`src/rtl/csr_counter_unit_pkg.sv`:
```
// Shared definitions for the machine counter engine: counter width,
// slot indices into the CSR read file, mcountinhibit bits and slice FSM states.
package csr_counter_unit_pkg;

    localparam int XLEN = 32;

    localparam int CNT_MCYCLE    = 0;
    localparam int CNT_MCYCLEH   = 1;
    localparam int CNT_MINSTRET  = 2;
    localparam int CNT_MINSTRETH = 3;
    localparam int CNT_SLOTS     = 4;

    localparam int INHIBIT_CY = 0;
    localparam int INHIBIT_IR = 2;

    typedef enum logic {
        CNT_IDLE  = 1'b0,
        CNT_CARRY = 1'b1
    } cnt_state_e;

endpackage

```
`src/rtl/csr_counter_unit_if.sv`:
```
// Bundle between the computational stage / CSR read file (master side) and
// the counter engine (slave side).
interface csr_counter_unit_if;
    import csr_counter_unit_pkg::*;

    logic                               RetireValid;
    logic [CNT_SLOTS-1:0]               SWWriteHit;
    logic [CNT_SLOTS-1:0][XLEN-1:0]     CurVal;
    logic [XLEN-1:0]                    CountInhibit;
    logic [CNT_SLOTS-1:0]               InternalWriteEn;
    logic [CNT_SLOTS-1:0][XLEN-1:0]     InternalWriteData;

    modport master (
        output RetireValid,
        output SWWriteHit,
        output CurVal,
        output CountInhibit,
        input  InternalWriteEn,
        input  InternalWriteData
    );

    modport slave (
        input  RetireValid,
        input  SWWriteHit,
        input  CurVal,
        input  CountInhibit,
        output InternalWriteEn,
        output InternalWriteData
    );

endinterface

```
`src/rtl/csr_counter_unit_slice.sv`:
```
// One lo/hi counter pair. The lo half increments directly; with a 32-bit XLEN a
// lo wrap is carried into the hi half one cycle later through CarryPend.
module csr_counter_slice
    import csr_counter_unit_pkg::*;
(
    input  logic            clk,
    input  logic            reset,
    input  logic            inc,
    input  logic            sw_hit_lo,
    input  logic            sw_hit_hi,
    input  logic [XLEN-1:0] cur_lo,
    input  logic [XLEN-1:0] cur_hi,
    output logic            we_lo,
    output logic [XLEN-1:0] wd_lo,
    output logic            we_hi,
    output logic [XLEN-1:0] wd_hi
);

    // A software write to lo wins over the increment and therefore also kills any carry.
    assign we_lo = reset & inc & ~sw_hit_lo;
    assign wd_lo = we_lo ? cur_lo + XLEN'(1) : '0;

    generate
        if (XLEN == 32) begin : g_hi
            cnt_state_e state;
            logic       carry_pend;
            logic       wrap;

            assign carry_pend = (state == CNT_CARRY);
            assign wrap       = we_lo & (cur_lo == '1);

            always_ff @(posedge clk) begin
                if (!reset) begin
                    state <= CNT_IDLE;
                end else begin
                    case (state)
                        CNT_IDLE:  if (wrap) state <= CNT_CARRY;
                        CNT_CARRY: state <= CNT_IDLE;
                        default:   state <= CNT_IDLE;
                    endcase
                end
            end

            // The carry completes regardless of inhibit; a software hi write simply drops it.
            assign we_hi = reset & carry_pend & ~sw_hit_hi;
            assign wd_hi = we_hi ? cur_hi + XLEN'(1) : '0;
        end else begin : g_no_hi
            logic unused_hi;
            assign unused_hi = ^{clk, sw_hit_hi, cur_hi};
            assign we_hi     = 1'b0;
            assign wd_hi     = '0;
        end
    endgenerate

endmodule

```
`src/rtl/csr_counter_unit.sv`:
```
// Machine counter engine: derives the mcycle/minstret increment conditions and
// maps two counter slices onto the CSR read file's internal-write slots.
module csr_counter_unit
    import csr_counter_unit_pkg::*;
(
    input  logic             clk,
    input  logic             reset,
    csr_counter_unit_if.slave bus
);

    logic                           inc_cy;
    logic                           inc_ir;
    logic [CNT_SLOTS-1:0]           we;
    logic [CNT_SLOTS-1:0][XLEN-1:0] wd;
    logic                           unused_inhibit;

    assign inc_cy = ~bus.CountInhibit[INHIBIT_CY];
    assign inc_ir = bus.RetireValid & ~bus.CountInhibit[INHIBIT_IR];

    // Only CY and IR are meaningful here; the remaining inhibit bits are ignored.
    assign unused_inhibit = ^{bus.CountInhibit[XLEN-1:INHIBIT_IR+1], bus.CountInhibit[INHIBIT_CY+1]};

    csr_counter_slice u_cycle (
        .clk       (clk),
        .reset     (reset),
        .inc       (inc_cy),
        .sw_hit_lo (bus.SWWriteHit[CNT_MCYCLE]),
        .sw_hit_hi (bus.SWWriteHit[CNT_MCYCLEH]),
        .cur_lo    (bus.CurVal[CNT_MCYCLE]),
        .cur_hi    (bus.CurVal[CNT_MCYCLEH]),
        .we_lo     (we[CNT_MCYCLE]),
        .wd_lo     (wd[CNT_MCYCLE]),
        .we_hi     (we[CNT_MCYCLEH]),
        .wd_hi     (wd[CNT_MCYCLEH])
    );

    csr_counter_slice u_instret (
        .clk       (clk),
        .reset     (reset),
        .inc       (inc_ir),
        .sw_hit_lo (bus.SWWriteHit[CNT_MINSTRET]),
        .sw_hit_hi (bus.SWWriteHit[CNT_MINSTRETH]),
        .cur_lo    (bus.CurVal[CNT_MINSTRET]),
        .cur_hi    (bus.CurVal[CNT_MINSTRETH]),
        .we_lo     (we[CNT_MINSTRET]),
        .wd_lo     (wd[CNT_MINSTRET]),
        .we_hi     (we[CNT_MINSTRETH]),
        .wd_hi     (wd[CNT_MINSTRETH])
    );

    assign bus.InternalWriteEn   = we;
    assign bus.InternalWriteData = wd;

endmodule

```
`src/flat_wrapper.sv`:
```
// flat-port wrapper written by rule: the top's interface ports become plain ports
module csr_counter_unit_flat import csr_counter_unit_pkg::*;
  (clk, reset, bus_RetireValid, bus_SWWriteHit, bus_CurVal, bus_CountInhibit, bus_InternalWriteEn, bus_InternalWriteData);
  csr_counter_unit_if bus_i ();
  input  logic clk;
  input  logic reset;
  input wire logic [$bits(bus_i.RetireValid)-1:0] bus_RetireValid;
  input wire logic [$bits(bus_i.SWWriteHit)-1:0] bus_SWWriteHit;
  input wire logic [$bits(bus_i.CurVal)-1:0] bus_CurVal;
  input wire logic [$bits(bus_i.CountInhibit)-1:0] bus_CountInhibit;
  output wire logic [$bits(bus_i.InternalWriteEn)-1:0] bus_InternalWriteEn;
  output wire logic [$bits(bus_i.InternalWriteData)-1:0] bus_InternalWriteData;
  assign bus_i.RetireValid = bus_RetireValid;
  assign bus_i.SWWriteHit = bus_SWWriteHit;
  assign bus_i.CurVal = bus_CurVal;
  assign bus_i.CountInhibit = bus_CountInhibit;
  assign bus_InternalWriteEn = bus_i.InternalWriteEn;
  assign bus_InternalWriteData = bus_i.InternalWriteData;
  csr_counter_unit u_core (.clk(clk), .reset(reset), .bus(bus_i));
endmodule
```
`config.mk`:
```
export PLATFORM = asap7
export DESIGN_NAME = csr_counter_unit_flat
export DESIGN_NICKNAME = d
export VERILOG_FILES = /design/src/rtl/csr_counter_unit_pkg.sv /design/src/rtl/csr_counter_unit_if.sv /design/src/rtl/csr_counter_unit_slice.sv /design/src/rtl/csr_counter_unit.sv /design/src/flat_wrapper.sv
export SDC_FILE = /design/constraint.sdc
export NUM_CORES = 1
export LEC_CHECK = 0
export ABC_AREA = 0
export BUFFER_PORTS_ARGS = -buffer_cell BUFx2_ASAP7_75t_R
export CAP_MARGIN = 5
export CORE_ASPECT_RATIO = 0.6
export CORE_UTILIZATION = 45
export CORNER = TC
export DETAILED_ROUTE_END_ITERATION = 8
export PLACE_DENSITY = 0.87
export REMOVE_ABC_BUFFERS = 1
export SYNTH_ARGS = -nofsm -noshare
export SYNTH_HDL_FRONTEND = slang
export SYNTH_HIERARCHICAL = 1
export SYNTH_MINIMUM_KEEP_SIZE = 0
export SYNTH_SLANG_ARGS = --single-unit
```
`constraint.sdc`:
```
# times in ps, capacitances in fF
create_clock -name clk -period 270 [get_ports clk]
set_input_delay 40.5 -clock clk [delete_from_list [all_inputs] [get_ports clk]]
set_output_delay 40.5 -clock clk [all_outputs]
set_load 3 [all_outputs]
```
-- Word-level counts from Yosys, hierarchy flattened
Cells that the tools add are included.
Widths: inputs -> output; s select.
- bitwise operators: 19
- eq/ne operators: 2
- add/subtract/negate cells: 4
- multiplexer cells: 8
- operators with widths (kind ; count):
    $add 32x1->32 const B ; 4
    $mux 32 ; 4
    $eq 32x32->1 const B ; 2
    $and 1x1->1 ; 11
    $not 1->1 ; 8
    $pmux 1 s2 ; 2
    $mux 1 ; 2
- bits in registers: 2
- output and inout bits: 132
- input port bits: 167
- word-level logic and storage cells: 35

-- Longest topological paths before layout
Gate-level depths: netlist of the first run.
- word-level depth: 7
- mapped depth: 9
- gate-level depth less buffers: 7

-- Hierarchy
Netlist of the first run, hierarchy kept.
- modules (own cells, without submodules) (module ; cells each ; area an instance (um2) ; times used ; seq. area each (um2)):
    csr_counter_slice ; 363 ; 37.514 ; 2 ; 0.292
    csr_counter_unit ; 3 ; 0.248 ; 1 ; 0.000

-- Worst setup path after synthesis of the first run
No wires, ideal clock.
- path kind: input to output
- start point: in bus_CountInhibit[2]
- end point: out bus_InternalWriteData[83]
- stages on the path: 9
- required time: 229.5 ps
- path buffers: 3
- slack: -6.6 ps
- data arrival time: 236.1 ps
- path through: INVx2 > AND2x4 > INVx1 > OR3x1 > BUFx3 > INVx1 > BUFx3 > BUFx3 > OA21x2
- word-level cells in the longest chain between the ends: 5
- ends and longest elaborated chain (item ; RTL line ; RTL):
    start: declaration ; flat_wrapper.sv:10 ; input wire logic [$bits(bus_i.CountInhibit)-1:0] bus_CountInhibit;
    $not 1->1 ; csr_counter_unit.sv:18 ; assign inc_ir = bus.RetireValid & ~bus.CountInhibit[INHIBIT_IR];
    $and 1x1->1 ; csr_counter_unit.sv:18 ;
    net u_core.inc_ir ; csr_counter_unit.sv:12 ; logic inc_ir;
    $and 1x1->1 (2 in series) ; csr_counter_unit_slice.sv:20 ; assign we_lo = reset & inc & ~sw_hit_lo;
    net bus_InternalWriteEn[2] ; flat_wrapper.sv:11 ; output wire logic [$bits(bus_i.InternalWriteEn)-1:0] bus_InternalWriteEn;
    $mux 32 ; csr_counter_unit_slice.sv:21 ; assign wd_lo = we_lo ? cur_lo + XLEN'(1) : '0;
    end: declaration ; flat_wrapper.sv:12 ; output wire logic [$bits(bus_i.InternalWriteData)-1:0] bus_InternalWriteData;
The timed path passes the listed nets, and every way through them passes these cells.

-- Final worst setup path of the first run
- start point: reg u_core.u_cycle.g_hi.state (netlist: u_core/u_cycle/g_hi.carry_pend)
- end point: out bus_InternalWriteData[60]
- word-level cells in the longest chain between the ends: 3
- ends and longest elaborated chain (item ; RTL line ; RTL):
    start: declaration ; csr_counter_unit_slice.sv:25 ; cnt_state_e state;
    start signal: assignment ; csr_counter_unit_slice.sv:34 ; state <= CNT_IDLE;
    start signal: assignment ; csr_counter_unit_slice.sv:37 ; CNT_IDLE: if (wrap) state <= CNT_CARRY;
    start signal: assignment ; csr_counter_unit_slice.sv:38 ; CNT_CARRY: state <= CNT_IDLE;
    $and 1x1->1 (2 in series) ; csr_counter_unit_slice.sv:45 ; assign we_hi = reset & carry_pend & ~sw_hit_hi;
    $mux 32 ; csr_counter_unit_slice.sv:46 ; assign wd_hi = we_hi ? cur_hi + XLEN'(1) : '0;
Every way passes these cells.

==> results of run 1 <==
-- final cells by class --
type                            instances  area [um^2]
Fill cell                             580        26.05
Sequential cell                         2       0.5832
Multi-Input combinational cell        597        74.17
Timing Repair Buffer                  523        54.79
Clock buffer                            3       0.3062
Inverter                               78        3.616
Timing Repair inverter                  1      0.04374
Tap cell                               72        2.100
-- worst min path at each step --
| stage | from | endpoint | slack, ps |
|---|---|---|---|
| final | bus_CurVal[29] | u_core/u_cycle/g_hi.carry_pend$_SDFF_PP0_ | 27 |
| after global routing | bus_CurVal[29] | u_core/u_cycle/g_hi.carry_pend$_SDFF_PP0_ | 27 |
| after global placement | bus_CurVal[29] | u_core/u_cycle/g_hi.carry_pend$_SDFF_PP0_ | 71 |
| after floorplan | bus_CurVal[29] | u_core/u_cycle/g_hi.carry_pend$_SDFF_PP0_ | 44 |
| after CTS | bus_CurVal[29] | u_core/u_cycle/g_hi.carry_pend$_SDFF_PP0_ | 25 |
| after detailed placement | bus_CurVal[29] | u_core/u_cycle/g_hi.carry_pend$_SDFF_PP0_ | 71 |
-- stage by stage --
stage,TNS (ps),instances,util [%]
after CTS,-290.0,1249,77.66
after detailed placement,-1673,1212,68.26
after global routing,-970.5,1276,83.88
after floorplan,-3833,675,-
after global placement,-1459,1212,68.26
final,-772.8,1276,83.88
-- placed cells by master (no fill, tap or decap), drive strengths merged, types with 6 or more instances in the layout --
| cell type | Yosys | final |
|---|---|---|
| OA31 | 10 | 10 |
| AND2 | 83 | 83 |
| AO21 | 26 | 26 |
| AOI21 | 26 | 26 |
| NAND3 | 36 | 36 |
| XOR2 | 22 | 22 |
| OR4 | 6 | 6 |
| AND4 | 102 | 102 |
| AND5 | 46 | 46 |
| AOI211 | 6 | 6 |
| OR3 | 10 | 10 |
| BUF | 54 | 526 |
| OR5 | 10 | 10 |
| OAI21 | 8 | 8 |
| AND3 | 72 | 74 |
| NOR2 | 10 | 10 |
| NAND2 | 36 | 36 |
| OA21 | 58 | 58 |
| INV | 78 | 79 |
| XNOR2 | 12 | 12 |
| OA211 | 6 | 6 |
| OR2 | 6 | 6 |
-- kinds of logic (layout without fill, tap and decap cells) --
group	after synthesis	count (layout)	synth area share (%)
simple gates	417	419	57.91
compound gates	144	144	22.62
buf+inv	132	605	11.37
flops	2	2	0.7747
xor+xnor	34	34	7.321
-- state kept, by name, summed over array words and instances (netlist names) --
name and count:
u_core/u_cycle/g_hi.carry_pend 1, u_core/u_instret/g_hi.carry_pend 1
-- timing repair --
action / CTS / global route
gates resized for setup: 287 / 177
endpoints found under the setup margin: 116 / 114
hold buffers: 0 / 0
gates cloned: 12 / 0
pin swaps: 75 / 69
hold endpoints to repair: 0 / 0
setup buffers: 22 / 28
-- synth_stat cells (12+ instances only) --
| cell | n |
|---|---|
| AND4x1 | 98 |
| AND2x2 | 82 |
| INVx1 | 77 |
| AND3x1 | 68 |
| OA21x2 | 58 |
| AND5x1 | 42 |
| NAND2x1 | 36 |
| NAND3x1 | 36 |
| AO21x1 | 26 |
| AOI21x1 | 26 |
| BUFx3 | 26 |
| XOR2x2 | 18 |
| BUFx2 | 16 |
| XNOR2x2 | 12 |
-- power by group through the flow --
stage / Sequential, mW / Clock [mW] / Combinational [mW]
floorplan: 0.00909 / 0 / 0.0871
global placement: 0.00909 / 0 / 0.221
detailed placement: 0.00909 / 0 / 0.225
CTS: 0.00890 / 0.0244 / 0.249
global route: 0.00889 / 0.0258 / 0.290
finish: 0.00890 / 0.0242 / 0.285
-- metal layers --
metal	up-vias	track usage [%]	part of all wire, %
M2	5265	37.27	29
M5	2	4.946	6.1
M4	253	7.509	18
M6	0	0.08373	0
M1	3667	-	-
M3	1255	32.74	47
M7	-	0	0
-- worst register-to-register path, stage delays in order, from the launching register on --
cell and delay, ps:
DFFHQNx1 53, AND5x1 41, AND4x2 36
==> summary.md, run 1 <==
| Metric | Value |
|---|---|
| Area Overhead vs Synth | `80.15%` |
| Drt pass-1 iters | `4` |
| Synth top area share | `around an eighth` |
| Clock Power Share | `under 10%` |
| Setup WS pre-CTS | `-33.28 ps` |
| Post-synth top flop | `DFFHQNx1` |
| MaxCap Viol Count | `0` |
| Die Area | `roughly 220 um^2` |
| Pin count of the biggest net entering global routing | `11` |
| # DRC | `0` |
| CP Class | `reg2out` |
| Worst slew pin tran | `between 50 and 60 ps` |
| Global Route Usage Sum | `16.90%` |
| RePlAce Congestion | `approximately 0.61` |
| CTS max path bufs | `2` |
| Clk root buf | `BUFx4` |
| Via density | `8.183` |
| Critical path's top delay family | `simple AND/OR/NAND/NOR gates` |
| Worst setup SP type | `register` |
| Synth Register Bits | `2` |
| DR WL M4 | `roughly 670 um` |
| FMAX | `between 3 and 4 GHz` |
| Sw power | `0.1403 mW` |
| Final Cycle Share | `109.3%` |
| Crit-path slowest cell | `DFFHQNx1` |
| Reg2Reg Launch Point | `u_core/u_cycle/g_hi.carry_pend$_SDFF_PP0_` |
| CTS H-tree depth | `1` |
| Clk pin slew, worst setup/hold paths | `~8.9 ps` |
| Setup slack, reg-to-reg | `approximately 130 ps` |
| Drt first-iter violations | `~200` |
| Power Dens Cells | `about 2300 mW/mm^2` |
| HP Class | `in2reg` |
| Final hold vios | `0` |
| Routed via count | `approximately 10000` |
| Lkg Pwr | `about 170 nW` |
| Placed cell area | `between 100 and 150 um^2` |
| CTS tree | `done` |
| Final Routed Wirelength | `about 3.7 mm` |
| WHS | `between 20 and 30 ps` |
| IO buf count | `around 270` |
| M2 wire length | `around 1.1 mm` |
| Seq/Total Area, Yosys | `0.7747%` |
| Worst R2R End | `u_core/u_cycle/g_hi.carry_pend$_SDFF_PP0_` |
| Failing checks | `negative setup slack` |
| Setup crit start | `u_core/u_cycle/g_hi.carry_pend$_SDFF_PP0_` |
| Die Height | `12.02 um` |
| CP endpoint kind | `primary output` |
| Die extent in x | `between 15 and 20 um` |
| Int Power | `roughly 0.18 mW` |
| Critical Path AT | `roughly 250 ps` |
| Switch share | `between 40% and 50%` |
| Crit path buf inv count | `3` |
| Max FO, Critical Path | `4` |
| DR WL/cell | `roughly 3 um` |
| Antenna fix cells | `0` |
| Synthesis Warnings | `35` |
| Vias in the first global route | `just over 9000` |
| Overall power | `~0.32 mW` |
| Maximum vdd drop | `around 0.0013 V` |
| Layout cell share with drive strength beyond 1 | `67.52%` |
| Fin Clk Skew | `0 ps` |
| Worst EP required | `~230 ps` |
| Comb power frac | `about nine tenths` |
| Largest cells by area after synthesis | `AND4x1, AND2x2, AND3x1` |
| Total gr overflow | `0` |
| Critical Path Stages | `6` |
| Synthesized area | `~75 um^2` |
| Post-synth ARST share | `0%` |
| RSZ-0062 raised after global routing | `true` |
| CTS Buf Count | `3` |
| NumNets Final | `1373` |
| R2r worst-path depth | `2` |
| First-pass GRT wire length | `4.945 mm` |
| DP HPWL | `2.391 mm` |
| Initial Util | `between 40% and 50%` |
| Cells along the critical path | `OR3x1 > INVx2 > BUFx6f > AND4x1 > OR2x2 > BUFx6f` |
| Final setup violation count | `80` |
| Cell count after synthesis | `between 700 and 800` |
| Worst-Skew Late Latency | `roughly 43 ps` |
| Critical Path Sink | `bus_InternalWriteData[60]` |
| CP dominant cell by count | `BUFx6f` |
| Mapped Avg Cell Area | `just over 0.1 um^2` |
| Clock tree sinks | `2` |
| Area leader, netlist | `AND4x1` |
| Slew HR | `about four fifths` |
| M3 wire len | `about 1.7 mm` |
| CP max stage delay | `about 52 ps` |
| Status | `finished with violations` |
| Final Max Slew Viols | `0` |
| Fin crit period | `slightly below 300 ps` |
| Hold-critical path depth | `2` |
| Final worst-path setup slack | `-25.10 ps` |
| Core area | `161.7 um^2` |
| Row count | `36` |
| Post-route cell area | `135.6 um^2` |
| Cell variety after synth | `33` |
| Final ANT Viol Nets | `0` |
| Top Ports | `around 300` |
| Flop pwr share | `under 10%` |
No activity file was read; power rests on OpenSTA's default activity.
==> run 2: changes to the inputs <==
==> constraint.sdc (replaced) <==
# times in ps, capacitances in fF
create_clock -name clk -period 270 [get_ports clk]
set_input_delay 40.5 -clock clk [delete_from_list [all_inputs] [get_ports clk]]
set_output_delay 40.5 -clock clk [all_outputs]
set_load 10 [all_outputs]
==> summary.md, run 2 (synthesis results as in run 1) <==
| Metric | Value |
|---|---|
| Fillers | `477 (-18%)` |
| Total gr overflow | `0 (unchanged)` |
| Clk root buf | `BUFx4` |
| Placed cell count | `1224 (+0.99%)` |
| FMAX | `3.296 GHz (-2.7%)` |
| Routed via count | `11120 (+6.5%)` |
| Final worst-path setup slack | `-33.39 ps (-8.292 ps)` |
| Setup slack, reg-to-reg | `124 ps (-4 ps)` |
| Maximum vdd drop | `0.001747 V (+36%)` |
| CTS max path bufs | `2 (unchanged)` |
| Fin crit period | `303.4 ps (+8.292 ps)` |
| Lkg Pwr | `195.2 nW (+15%)` |
| Worst-Skew Late Latency | `43 ps (about the same)` |
| RePlAce Congestion | `0.6465 (+5.2%)` |
| Status | `finished with violations` |
| Antenna fix cells | `0 (unchanged)` |
| CTS H-tree depth | `1 (unchanged)` |
| # DRC | `0 (unchanged)` |
| Post-CTS Hold Fix Bufs | `0 (unchanged)` |
| CP Class | `in2out` |
| First-pass GRT wire length | `5.348 mm (+8.1%)` |
| Slew HR | `79.37% (-2.4 points)` |
| Die Height | `12.02 um (unchanged)` |
| Die extent in x | `18.70 um (unchanged)` |
| CTS tree | `done` |
| CTS Buf Count | `3 (unchanged)` |
| Row count | `36 (unchanged)` |
| Core area | `161.7 um^2 (unchanged)` |
| Fin Clk Skew | `0 ps (unchanged)` |
| Final Cycle Share | `112.4% (+3.1 points)` |
| MaxCap Viol Count | `0 (unchanged)` |
| Global Route Usage Sum | `18.44% (+1.5 points)` |
| Drt first-iter violations | `306 (+51%)` |
| Layout cell share with drive strength beyond 1 | `68.52% (+0.99 points)` |
| Layout Utilization | `90.17% (+6.3 points)` |
| Area occupied by multi-input gates | `75.63 um^2 (+2.0%)` |
| Drt pass-1 iters | `4 (unchanged)` |
| Final setup violation count | `106 (+33%)` |
| Failing checks | `negative setup slack` |
| Pin count of the biggest net entering global routing | `15 (+4)` |
| Overall power | `0.3612 mW (+14%)` |
| Crit-path slowest cell | `AND5x2` |
| Worst slew pin tran | `66.01 ps (+7.799 ps)` |
| Via density | `8.694 (+6.2%)` |
| Initial Util | `46.56% (unchanged)` |
| Die Area | `224.7 um^2 (unchanged)` |
| Post-Layout Cell Count | `1279 (+0.24%)` |
| Leading cell type in the layout, fill and taps excluded | `BUFx3` |
| Fin Setup TNS | `-1383 ps (-610.0 ps)` |
| Final ANT Viol Nets | `0 (unchanged)` |
| HP Class | `in2reg` |
| CP max stage delay | `54 ps (+2 ps)` |
| Final Max Slew Viols | `0 (unchanged)` |
| Top Ports | `299 (unchanged)` |
| NumNets Final | `1376 (+0.22%)` |
| Final Routed Wirelength | `4.143 mm (+11%)` |
| Clk pin slew, worst setup/hold paths | `9 ps (about the same)` |
| DR WL/cell | `3.239 um (+11%)` |
| Max FO, Critical Path | `7 (+3)` |
| Vias in the first global route | `9714 (+4.5%)` |
| CP dominant cell by count | `BUFx6f` |
| RSZ-0062 raised after global routing | `true` |
| FF+latch area | `0.5832 um^2 (unchanged)` |
| Clock tree sinks | `2 (unchanged)` |
| Area Overhead vs Synth | `93.65%` |
| CP endpoint kind | `primary output` |
| Cells along the critical path | `BUFx12f > AND5x2 > BUFx6f > AND4x2 > AND3x1 > OA21x2 > BUFx6f` |
| DP HPWL | `2.465 mm (+3.1%)` |
| Power Dens Cells | `2478 mW/mm^2 (+5.8%)` |
| IO buf count | `268 (unchanged)` |
| Commonest non-fill, non-tap cells in the layout | `BUFx3, BUFx6f, BUFx2` |
| Worst setup SP type | `input port` |
| Final hold vios | `0 (unchanged)` |
| Placed cell area | `111.6 um^2 (+1.1%)` |
| Worst EP required | `230 ps (about the same)` |
| Post-route cell area | `145.8 um^2 (+7.5%)` |
| Critical Path AT | `263 ps (+8 ps)` |
run 2: final timing paths:
check                                              start                                     endpoint  cells past startpoint
max                                       bus_CurVal[36]                    bus_InternalWriteData[47]                      7
min                                       bus_CurVal[29]    u_core/u_cycle/g_hi.carry_pend$_SDFF_PP0_                      2
max reg2reg  u_core/u_instret/g_hi.carry_pend$_SDFF_PP0_  u_core/u_instret/g_hi.carry_pend$_SDFF_PP0_                      2
min reg2reg    u_core/u_cycle/g_hi.carry_pend$_SDFF_PP0_    u_core/u_cycle/g_hi.carry_pend$_SDFF_PP0_                      2
run 2: layout make-up:
type / count / area share, %
clock buffer: 3 / 0.2100
tap: 72 / 1.440
timing repair buffer: 527 / 43.55
sequential: 2 / 0.4001
inverter: 78 / 2.521
multi-input combinational: 597 / 51.88
run 2: metal layers:
metal	track usage, %	vias to the layer above	wire [um]
M2	38.65	5585	1154
M4	7.789	298	724
M1	-	3671	-
M5	5.308	4	258
M6	0	2	2
M7	0	-	3
M3	37.87	1559	1999
run 2: what timing repair did:
action                                  in CTS  in global routing
endpoints found under the setup margin     127                124
resized for setup                          571                171
pin swaps                                   93                 91
setup buffers                               22                 21
cloned                                       9                  1
run 2: worst max-delay path, delay by kind of cell:
| kind | cells | cell delay, ps |
|---|---|---|
| buffers and inverters | 3 | 64 |
| AO/OA/AOI/OAI | 1 | 25 |
| AND/OR/NAND/NOR | 3 | 128 |
run 2: report_power, final:
part	switching [mW]	leakage (nW)	internal [mW]
clock	0.00494	0.358	0.0196
sequential	0.000000000000229	0.437	0.00890
combinational	0.161	194	0.167
total	0.166	195	0.195
run 2: metrics by stage:
stage / setup WS (ps) / hold slack (ps)
global placement: -44.88 / 70.93
finish: -33.39 / 28.05
CTS: -17.81 / 26.03
detailed placement: -47.78 / 71.88
global route: -36.09 / 27.11
floorplan: -139.5 / 43.72
